## config.mk

```make
export PLATFORM = ihp-sg13g2
export DESIGN_NAME = seg_display_scanner
export DESIGN_NICKNAME = d
export VERILOG_FILES = /design/src/rtl/seg_display_scanner.sv
export SDC_FILE = /design/constraint.sdc
export NUM_CORES = 1
export LEC_CHECK = 0
export BUFFER_PORTS_ARGS = -buffer_cell sg13g2_buf_2
export CORE_MARGIN = 22
export CORE_UTILIZATION = 37
export CTS_BUF_LIST = sg13g2_buf_8 sg13g2_buf_16
export DETAILED_ROUTE_END_ITERATION = 7
export PLACE_DENSITY = 0.55
export SKIP_CTS_REPAIR_TIMING = 1
export SLEW_MARGIN = 20
export SYNTH_ARGS = -nofsm -noshare
export SYNTH_HDL_FRONTEND = slang
export SYNTH_SLANG_ARGS = --single-unit
```

## constraint.sdc

```tcl
create_clock -name clk -period 4.7 [get_ports clk]
set_clock_uncertainty 0.2 [all_clocks]
set_input_delay 0 -clock clk [delete_from_list [all_inputs] [get_ports clk]]
set_output_delay 0 -clock clk [all_outputs]
set_load 0.02 [all_outputs]
```

## src/rtl/seg_display_scanner.sv

```systemverilog
// Multiplexed 4-digit 7-segment scanner with frame-aligned input shadowing,
// per-digit blink cursor and decimal-point control. All outputs registered.
module seg_display_scanner #(
  parameter int SCAN_DIV  = 100000,
  parameter int BLINK_DIV = 50000000
) (
  input  logic        clk,
  input  logic        reset,
  input  logic        enable,
  input  logic [15:0] num,
  input  logic [3:0]  blink_mask,
  input  logic [3:0]  dp_mask,
  output logic [7:0]  seg,
  output logic [3:0]  anode,
  output logic [3:0]  sel,
  output logic        frame_done
);

  localparam int SCAN_W  = (SCAN_DIV  > 1) ? $clog2(SCAN_DIV)  : 1;
  localparam int BLINK_W = (BLINK_DIV > 1) ? $clog2(BLINK_DIV) : 1;
  localparam logic [SCAN_W-1:0]  SCAN_MAX  = SCAN_W'(SCAN_DIV - 1);
  localparam logic [BLINK_W-1:0] BLINK_MAX = BLINK_W'(BLINK_DIV - 1);

  typedef enum logic [1:0] {
    DIG0 = 2'd0,
    DIG1 = 2'd1,
    DIG2 = 2'd2,
    DIG3 = 2'd3
  } digit_e;

  digit_e               idx_q, idx_d;
  logic [SCAN_W-1:0]    scan_cnt_q, scan_cnt_d;
  logic [BLINK_W-1:0]   blink_cnt_q, blink_cnt_d;
  logic                 blink_phase_q, blink_phase_d;
  logic [15:0]          num_sh_q, num_sh_d;
  logic [3:0]           blink_sh_q, blink_sh_d;
  logic [3:0]           dp_sh_q, dp_sh_d;
  logic [7:0]           seg_q, seg_d;
  logic [3:0]           anode_q, anode_d;
  logic [3:0]           sel_q, sel_d;
  logic                 frame_done_q, frame_done_d;

  logic                 scan_wrap;
  logic                 frame_wrap;
  logic                 blink_wrap;
  logic [3:0]           nibble;
  logic [3:0]           onehot;
  logic                 digit_on;

  function automatic logic [6:0] bcd_to_seg(input logic [3:0] d);
    logic [6:0] p;
    p = 7'b1111111;
    unique case (d)
      4'd0: p = 7'b1000000;
      4'd1: p = 7'b1111001;
      4'd2: p = 7'b0100100;
      4'd3: p = 7'b0110000;
      4'd4: p = 7'b0011001;
      4'd5: p = 7'b0010010;
      4'd6: p = 7'b0000010;
      4'd7: p = 7'b1111000;
      4'd8: p = 7'b0000000;
      4'd9: p = 7'b0010000;
      default: p = 7'b1111111;
    endcase
    return p;
  endfunction

  // Scan and blink timebases plus frame-boundary shadow capture
  always_comb begin
    scan_wrap     = (scan_cnt_q == SCAN_MAX);
    scan_cnt_d    = scan_wrap ? '0 : scan_cnt_q + SCAN_W'(1);
    idx_d         = idx_q;
    if (scan_wrap) begin
      unique case (idx_q)
        DIG0: idx_d = DIG1;
        DIG1: idx_d = DIG2;
        DIG2: idx_d = DIG3;
        DIG3: idx_d = DIG0;
        default: idx_d = DIG0;
      endcase
    end
    frame_wrap    = scan_wrap && (idx_q == DIG3);

    blink_wrap    = (blink_cnt_q == BLINK_MAX);
    blink_cnt_d   = blink_wrap ? '0 : blink_cnt_q + BLINK_W'(1);
    blink_phase_d = blink_wrap ? ~blink_phase_q : blink_phase_q;

    num_sh_d      = frame_wrap ? num        : num_sh_q;
    blink_sh_d    = frame_wrap ? blink_mask : blink_sh_q;
    dp_sh_d       = frame_wrap ? dp_mask    : dp_sh_q;
  end

  // Output decode works on the current digit, so outputs trail idx by one cycle
  always_comb begin
    nibble = 4'h0;
    unique case (idx_q)
      DIG0: nibble = num_sh_q[3:0];
      DIG1: nibble = num_sh_q[7:4];
      DIG2: nibble = num_sh_q[11:8];
      DIG3: nibble = num_sh_q[15:12];
      default: nibble = 4'h0;
    endcase
    onehot       = 4'b0001 << idx_q;
    digit_on     = enable && !(|(blink_sh_q & onehot) && !blink_phase_q);

    seg_d        = 8'hFF;
    if (digit_on) begin
      seg_d[6:0] = bcd_to_seg(nibble);
      seg_d[7]   = ~|(dp_sh_q & onehot);
    end
    anode_d      = enable ? ~onehot : 4'b1111;
    sel_d        = onehot;
    frame_done_d = frame_wrap;
  end

  always_ff @(posedge clk or posedge reset) begin
    if (reset) begin
      scan_cnt_q    <= '0;
      idx_q         <= DIG0;
      blink_cnt_q   <= '0;
      blink_phase_q <= 1'b1;
      num_sh_q      <= '0;
      blink_sh_q    <= '0;
      dp_sh_q       <= '0;
      seg_q         <= '1;
      anode_q       <= '1;
      sel_q         <= 4'b0001;
      frame_done_q  <= 1'b0;
    end else begin
      scan_cnt_q    <= scan_cnt_d;
      idx_q         <= idx_d;
      blink_cnt_q   <= blink_cnt_d;
      blink_phase_q <= blink_phase_d;
      num_sh_q      <= num_sh_d;
      blink_sh_q    <= blink_sh_d;
      dp_sh_q       <= dp_sh_d;
      seg_q         <= seg_d;
      anode_q       <= anode_d;
      sel_q         <= sel_d;
      frame_done_q  <= frame_done_d;
    end
  end

  assign seg        = seg_q;
  assign anode      = anode_q;
  assign sel        = sel_q;
  assign frame_done = frame_done_q;

endmodule

```

==> impl_metrics.toml, run 1 <==
[outcome]
status = "complete, but fails checks"
failed_checks = "max-fanout violations"

[yosys]
synth_area_um2 = 7107
yosysUniqueCellTypes = 35
ys.flop_type = "dfrbpq_1"
ys_warn_count = 1
muxShareOfSynthArea_pct = 8.323
synth_comb_area_leader = "simple AND/OR/NAND/NOR gates"
synth-compound-area-share_pct = 3.574
syn_inst = 342
seq_area_frac_synth_pct = 59.97
synthSimpleGateAreaFrac_pct = 16.11
synth_xor_area_share_pct = 7.761
syn-num-nets = 369
synth_area_per_cell_um2 = 20.78
yosys_register_bits = 87

[power]
p_leak_nw = 685.2
power-per-cell-area_nw_per_um2 = 203.1
finalPower_w = 0.001775
ir_drop_uv = 2421

[place]
placed_area_um2 = 7515
place_hpwl_mm = 7.931
place.gp.congestion = 0.5000
io_buffers = 43

[finish]
stdcell_area_um2 = 8738
multiInputGateArea_um2 = 2542
final_nets = 467
areaGrowthSynthToFinish_pct = 22.95
diodes = 0
regArea_um2 = 4262
fillCellCount = 1079
drive_above_1_share_pct = 15.44
final_core_util_pct = 46.45

[global_route]
grt_pass1_wl_mm = 16.96
grt_max_degree = 17
grt_pass1_vias = 2658
track_usage_pct = 4.492
antenna_found_initial = 0
overflow = 0

[routing]
num_vias = 2563
avgRoutedWirePerCell_um = 24.32
drtIter0Drc = 113
viasPerCell = 5.734
routed_wl_mm = 10.87
first_pass_iters = 4
drtAntennaViolNets = 0
drc = 0

[setup_path]
cp-start-kind = "flip-flop"
worstPathArrival_ns = 2.01
cp-end-kind = "flip-flop"
required_ns = 4.68
path_buf_inv = 2
crit_slowest_cell = "nor4_1"
crit_chain = "nor2b_1, nand4_1, nor4_1, buf_1, buf_1, mux2_1"
crit_fanout = 8
cpPeakStageDelay_ns = 0.52
critical_path_class = "flip-flop to flip-flop"
crit_family = "simple AND/OR/NAND/NOR gates"
cp_common_cell = "buf_1"

[clocking]
clk_path_buf_depth = 2
htreeDepth = 4
cts.reportedPaths.clkPinSlew_ns = 0.03
numCtsBuffers = 17
cts_sinks = 87
cts_tree = "built"
ctsRootBufferMaster = "buf_8"
insertion_delay_ns = 0.29

[sta]
layout_min_cycle_time_ns = 2.039
setup_viol = 0
fin_tns_setup_ns = 0
final-max-slew-violation-count = 0
max_freq_mhz = 490.5
tightest_slew_ns = 0.5812
rsz0062_at_grt = "false"
hold_slack_ns = 0.04835
finalHoldViolations = 0
slew_headroom_pct = 76.82
period_share_pct = 43.38
drv_fanout = 1

[die]
tap_cells = 0
placementRows = 36
die_x_um = 182.6
die_y_um = 182.6
die-area_um2 = 33340
start_util_pct = 37.78
coreArea_um2 = 18810
ios = 44

[min_path]
hp-class = "input port to flip-flop"

[flow_run]
cap_violations = 0
==> per-stage QoR <==
stage / setup slack (ns) / instances
after floorplan: 2.787 / 342
after global placement: 2.721 / 395
after detailed placement: 2.613 / 395
after CTS: 2.625 / 421
after global routing: 2.535 / 447
final: 2.661 / 447
==> cell usage after synthesis, types with 2 or more instances <==
cell	number	share of area (%)
or2_1	4	0.51
a221oi_1	2	0.41
nor3_2	4	0.92
xor2_1	20	4.1
buf_4	2	0.41
nand3b_1	2	0.36
mux2_1	20	5.1
nor2_1	28	2.9
nand2b_1	4	0.51
xnor2_1	18	3.7
mux4_1	6	3.2
buf_1	3	0.31
buf_2	4	0.51
and4_1	2	0.41
nor2_2	2	0.31
nand4_1	12	1.8
a21o_1	4	0.71
nand2_1	22	2.2
nand3_1	15	1.9
nor3_1	11	1.4
dfrbpq_1	87	60
and2_1	5	0.64
nor2b_1	4	0.51
o21ai_1	12	1.5
a21oi_1	6	0.77
buf_8	2	0.66
inv_1	31	2.4
nor4_1	3	0.46
==> flip-flops by register name (all words and copies together) (netlist names) <==
signal         count
blink_cnt_q       26
seg                8
frame_done         1
idx_q              2
scan_cnt_q        17
num_sh_q          16
blink_phase_q      1
sel                4
blink_sh_q         4
dp_sh_q            4
anode              4
==> cell usage in the layout (no fill, tap or decap), types with 15 or more instances in the layout <==
| master | n |
|---|---|
| dfrbpq_1 | 87 |
| buf_2 | 43 |
| inv_1 | 40 |
| nor2_1 | 28 |
| dlygate4sd3_1 | 26 |
| nand2_1 | 22 |
| buf_1 | 21 |
| mux2_1 | 20 |
| xor2_1 | 20 |
| xnor2_1 | 18 |
| buf_16 | 16 |
| nand3_1 | 15 |
==> tightest hold or removal path: stages <==
cell	delay (ns)
dlygate4sd3_1	0.36
buf_2	0.08
nand2_1	0.03
o21ai_1	0.04
==> worst paths after layout <==
kind / startpoint / end / slack [ns] / cells past startpoint
setup / recovery: scan_cnt_q[7] / num_sh_q[9] / 2.66 / 6
hold / removal: num[15] / num_sh_q[15] / 0.05 / 4
setup reg to reg: scan_cnt_q[7] / num_sh_q[9] / 2.66 / 6
hold reg to reg: blink_phase_q / blink_phase_q / 0.08 / 1
max in group asynchronous: reset / num_sh_q[7] / 3.12 / 7
min in group asynchronous: reset / blink_cnt_q[21] / 0.19 / 3
==> kinds of logic (layout without fill, tap and decap cells) <==
family,count (synthesis),after routing
and+or+nand+nor,124,124
DFF,87,87
buffers and inverters,42,147
xor gates and xnor gates,38,38
muxes,26,26
AOI/OAI and AO/OA,25,25
==> cell type report <==
class	count	area share, %
Clock inverter	9	0.5606
Timing Repair Buffer	90	11.07
Multi-Input combinational cell	213	29.09
Sequential cell	87	48.77
Clock buffer	17	8.576
Inverter	31	1.931
==> power breakdown <==
group / internal (W) / total (W) / switching, W
sequential: 0.000991 / 0.000992 / 0.000000521
combinational: 0.0000213 / 0.0000394 / 0.0000181
clock: 0.000514 / 0.000744 / 0.000229
total: 0.00153 / 0.00177 / 0.000248
==> layer usage <==
layer | vias up | GRT usage (%) | routed length, µm
Metal4 | 0 | 0 | 83
Metal1 | 1429 | - | -
Metal5 | - | 0 | 0
Metal2 | 1117 | 11.08 | 6256
Metal3 | 17 | 7.313 | 4529
No activity file was read; power rests on OpenSTA's default activity.
==> run 2, diff against run 1 <==
PLACE_DENSITY = 0.57   (was 0.55)
clock period = 1.7 ns   (was 4.7 ns; I/O delays follow)
==> impl_metrics.toml, run 2 (synthesis gave the netlist of run 1 again) <==
[sta]
tightest_slew_ns = 0.2891
finalHoldViolations = 0
final-max-slew-violation-count = 0
setup_viol = 0
layout_min_cycle_time_ns = 1.521
drv_fanout = 1
rsz0062_at_grt = "false"
period_share_pct = 89.49
max_freq_mhz = 657.3
slew_headroom_pct = 88.47
fin_tns_setup_ns = 0
worst_slack_ns = 0.1787

[finish]
largest_reg_flops = 26
areaGrowthSynthToFinish_pct = 24.23
final_common_cell = "dfrbpq_1"
top_regs = "blink_cnt_q (26), scan_cnt_q (17), num_sh_q (16)"
final_nets = 478
diodes = 0
regMostFlops = "blink_cnt_q"
fillCellCount = 1085
stdcell_area_um2 = 8829
final_cell_mix = "87 x dfrbpq_1, 48 x buf_2, 39 x inv_1, 28 x nor2_1, 27 x buf_1"
final_core_util_pct = 46.93
drive_above_1_share_pct = 16.38

[die]
coreArea_um2 = 18810
placementRows = 36
die_y_um = 182.6
die_x_um = 182.6
die-area_um2 = 33340
start_util_pct = 37.78
ios = 44
tap_cells = 0

[place]
placed_area_um2 = 7606
place_hpwl_mm = 8.285
io_buffers = 43
pre_cts_ws_ns = 0.1655
place.gp.congestion = 0.4974

[global_route]
grt_pass1_wl_mm = 17.25
grt_max_degree = 17
grt_use_metal2_pct = 11.77
antenna_found_initial = 0
grt_util_metal3_pct = 6.981
grt_pass1_vias = 2693
top_usage_layer = "Metal2"
track_usage_pct = 4.548
metal4_usage_pct = 0
overflow = 0

[clocking]
ctsRootBufferMaster = "buf_8"
insertion_delay_ns = 0.29
cts.reportedPaths.clkPinSlew_ns = 0.03
numCtsBuffers = 17
cts_sinks = 87
cts_tree = "built"
htreeDepth = 4
clk_path_buf_depth = 2

[power]
ir_drop_uv = 3789
p_leak_nw = 678.6
swShare_pct = 13.96
power-per-cell-area_nw_per_um2 = 555.9
pwr-share-clk_pct = 41.8
pwr-share-comb_pct = 2.3
power_frac_seq_pct = 55.9
finalPower_w = 0.004908
switchingPower_w = 0.0006850
p_int_w = 0.004223

[routing]
viasPerCell = 5.775
routed_wl_mm = 11.21
drtIter0Drc = 107
drc = 0
avgRoutedWirePerCell_um = 24.48
drtAntennaViolNets = 0
first_pass_iters = 4
num_vias = 2645

[outcome]
failed_checks = "max-fanout violations"
status = "complete, but fails checks"

[setup_path]
cpPeakStageDelay_ns = 0.36
crit_chain = "nand2_1, nor4_1, buf_2, buf_2, mux2_1"
crit_fanout = 8
r2r_slack_ns = 0.18
crit_slowest_cell = "dfrbpq_1"
r2r-end = "dp_sh_q[3]"
path_buf_inv = 2
cp-start-kind = "flip-flop"
reg2reg_from = "idx_q[0]"
worstRegToRegCells = 5
worst-path-stages = 5
required_ns = 1.67
cp-end-kind = "flip-flop"
critical_path_class = "flip-flop to flip-flop"
worstPathArrival_ns = 1.49
crit_family = "flip-flops"
cp_common_cell = "buf_2"

[min_path]
worstHoldPathCells = 3
min-delay-start = "num[6]"
hold_end = "num_sh_q[6]"
hp-class = "input port to flip-flop"

[flow_run]
cap_violations = 0
## run 2: cell types whose count changed in the layout (fill, tap and decap cells not counted), sizes merged
cell / change
buf: +11
## run 2: cell type report
type                            instances  area [µm²]  area share, %
Sequential cell                        87        4262          48.27
Multi-Input combinational cell        213        2542          28.79
Timing Repair Buffer                  101        1056          11.96
Clock buffer                           17       749.3          8.487
Inverter                               31       170.6          1.932
Clock inverter                          9       48.99         0.5549
## run 2: power groups by stage
stage / Clock [W] / Sequential [W] / Combinational (W)
finish: 0.00205 / 0.00274 / 0.000114
global route: 0.00216 / 0.00274 / 0.000124
CTS: 0.00209 / 0.00274 / 0.0000783
detailed placement: 0 / 0.00277 / 0.0000780
global placement: 0 / 0.00277 / 0.0000775
floorplan: 0 / 0.00277 / 0.0000315
## run 2: metrics by stage
step | hold WS [ns] | instances
after global routing | 0.04613 | 458
after global placement | -0.02506 | 406
after detailed placement | -0.02137 | 406
after CTS | -0.3318 | 432
final | 0.05931 | 458
after floorplan | -0.1135 | 342
## run 2: worst max-delay path by stage
stage                   endpoint     startpoint
CTS                   dp_sh_q[3]       idx_q[0]
global route          dp_sh_q[3]       idx_q[0]
global placement      dp_sh_q[3]  scan_cnt_q[7]
floorplan             dp_sh_q[1]  scan_cnt_q[1]
detailed placement  num_sh_q[13]       idx_q[0]
finish                dp_sh_q[3]       idx_q[0]
## run 2: worst min-delay path: cells and delay by family
family,cells,cell delay (ns)
buffers and inverters,2,0.41
multiplexers,1,0.08
## run 2: layer usage
layer / vias up / wire length [µm]
Metal4: 0 / 167
Metal1: 1456 / -
Metal2: 1169 / 6484
Metal5: - / 0
Metal3: 20 / 4562
==> run 3, diff against run 2 <==
CORE_UTILIZATION = 52   (was 37)
PLACE_DENSITY = 0.76   (was 0.57)
==> impl_metrics.toml, run 3 (synthesis gave the netlist of run 1 again) <==
[routing]
drtAntennaViolNets = 0
routed_wl_mm = 11.84
route.metal3.wl_mm = 4.324
num_vias = 2720
viasPerCell = 5.913
avgRoutedWirePerCell_um = 25.73
metal2_length_mm = 7.336
drc = 0
first_pass_iters = 4
drtIter0Drc = 164
dr_wl_metal4_um = 174

[setup_path]
cp-start-kind = "flip-flop"
critical_path_class = "flip-flop to flip-flop"
worstRegToRegCells = 8
worstPathArrival_ns = 1.50
crit_fanout = 8
required_ns = 1.66
cp-end-kind = "flip-flop"

[die]
placementRows = 30
tap_cells = 0
die_x_um = 160.9
die_y_um = 160.9
coreArea_um2 = 13230
ios = 44
start_util_pct = 53.73
die-area_um2 = 25890

[power]
ir_drop_uv = 11600
p_leak_nw = 344.4
power-per-cell-area_nw_per_um2 = 554.0

[clocking]
htreeDepth = 4
cts.reportedPaths.clkPinSlew_ns = 0.03
ctsRootBufferMaster = "buf_8"
cts_sinks = 87
clk_path_buf_depth = 2
cts_tree = "built"
numCtsBuffers = 17
insertion_delay_ns = 0.30

[sta]
period_share_pct = 90.21
final-max-slew-violation-count = 0
max_freq_mhz = 652.1
hold_slack_ns = 0.04351
setup_viol = 0
slew_headroom_pct = 89.41
drv_fanout = 1
rsz0062_at_grt = "false"
layout_min_cycle_time_ns = 1.533
finalHoldViolations = 0
fin_tns_setup_ns = 0
tightest_slew_ns = 0.2656

[finish]
largest_reg_flops = 26
regArea_um2 = 4262
regMostFlops = "blink_cnt_q"
final_nets = 480
final_cell_mix = "87 x dfrbpq_1, 48 x buf_2, 39 x inv_1, 28 x nor2_1, 28 x buf_1"
multiInputGateArea_um2 = 2542
final_common_cell = "dfrbpq_1"
areaGrowthSynthToFinish_pct = 24.66
stdcell_area_um2 = 8860
drive_above_1_share_pct = 16.52
fillCellCount = 571
top_regs = "blink_cnt_q (26), scan_cnt_q (17), num_sh_q (16)"
diodes = 0

[flow_run]
cap_violations = 0

[min_path]
worstHoldPathCells = 4
hp-class = "input port to flip-flop"

[global_route]
overflow = 0
antenna_found_initial = 0
track_usage_pct = 6.013
grt_pass1_vias = 2760
grt_max_degree = 17
grt_pass1_wl_mm = 17.45

[place]
io_buffers = 43
place.gp.congestion = 0.5109
placed_area_um2 = 7637
place_hpwl_mm = 8.289

[outcome]
failed_checks = "max-fanout violations"
status = "complete, but fails checks"
-- run 3: cell types whose count changed in the layout (fill, tap and decap cells not counted), sizes merged --
cell	change
buf	+2
-- run 3: metrics by stage --
| step | worst slack [ns] | instances | power (W) | utilization (%) |
|---|---|---|---|---|
| global placement | 0.2408 | 408 | 0.002840 | 57.74 |
| global route | 0.1080 | 460 | 0.005019 | 66.98 |
| finish | 0.1665 | 460 | 0.004909 | 66.98 |
| detailed placement | 0.1976 | 408 | 0.002842 | 57.74 |
| CTS | 0.1969 | 434 | 0.004909 | 63.77 |
| floorplan | 0.2909 | 342 | 0.002798 | - |
-- run 3: cell type report --
type | instances | share of cell area, %
Inverter | 31 | 1.925
Sequential cell | 87 | 48.11
Clock inverter | 9 | 0.5529
Clock buffer | 17 | 8.458
Multi-Input combinational cell | 213 | 28.69
Timing Repair Buffer | 103 | 12.27
-- run 3: per-layer routing --
metal | part of all wire [%] | vias up | GRT usage, %
Metal3 | 37 | 39 | 8.452
Metal1 | - | 1466 | -
Metal4 | 1.5 | 0 | 0
Metal2 | 62 | 1215 | 16.58
Metal5 | 0 | - | 0
-- run 3: worst paths after layout --
kind                          startpoint  slack (ns)              to
max                        scan_cnt_q[0]        0.17     num_sh_q[7]
min                              num[15]        0.04    num_sh_q[15]
max reg2reg                scan_cnt_q[0]        0.17     num_sh_q[7]
min reg2reg                blink_phase_q        0.08   blink_phase_q
max in group asynchronous          reset        0.63          sel[1]
min in group asynchronous          reset        0.13  scan_cnt_q[12]
-- run 3: critical path, cell delays in order, from the launching register on --
cell and delay [ns]:
dfrbpq_1 0.24, and4_1 0.19, nand2_1 0.09, nor4_1 0.16, buf_2 0.18, buf_8 0.12, buf_2 0.12, nand2_1 0.06
o21ai_1 0.05
-- run 3: report_power, final --
group | internal, W | switching (W) | total (W)
Sequential | 0.00274 | 0.00000174 | 0.00274
Clock | 0.00142 | 0.000630 | 0.00205
Combinational | 0.0000606 | 0.0000536 | 0.000114
Total | 0.00422 | 0.000685 | 0.00491
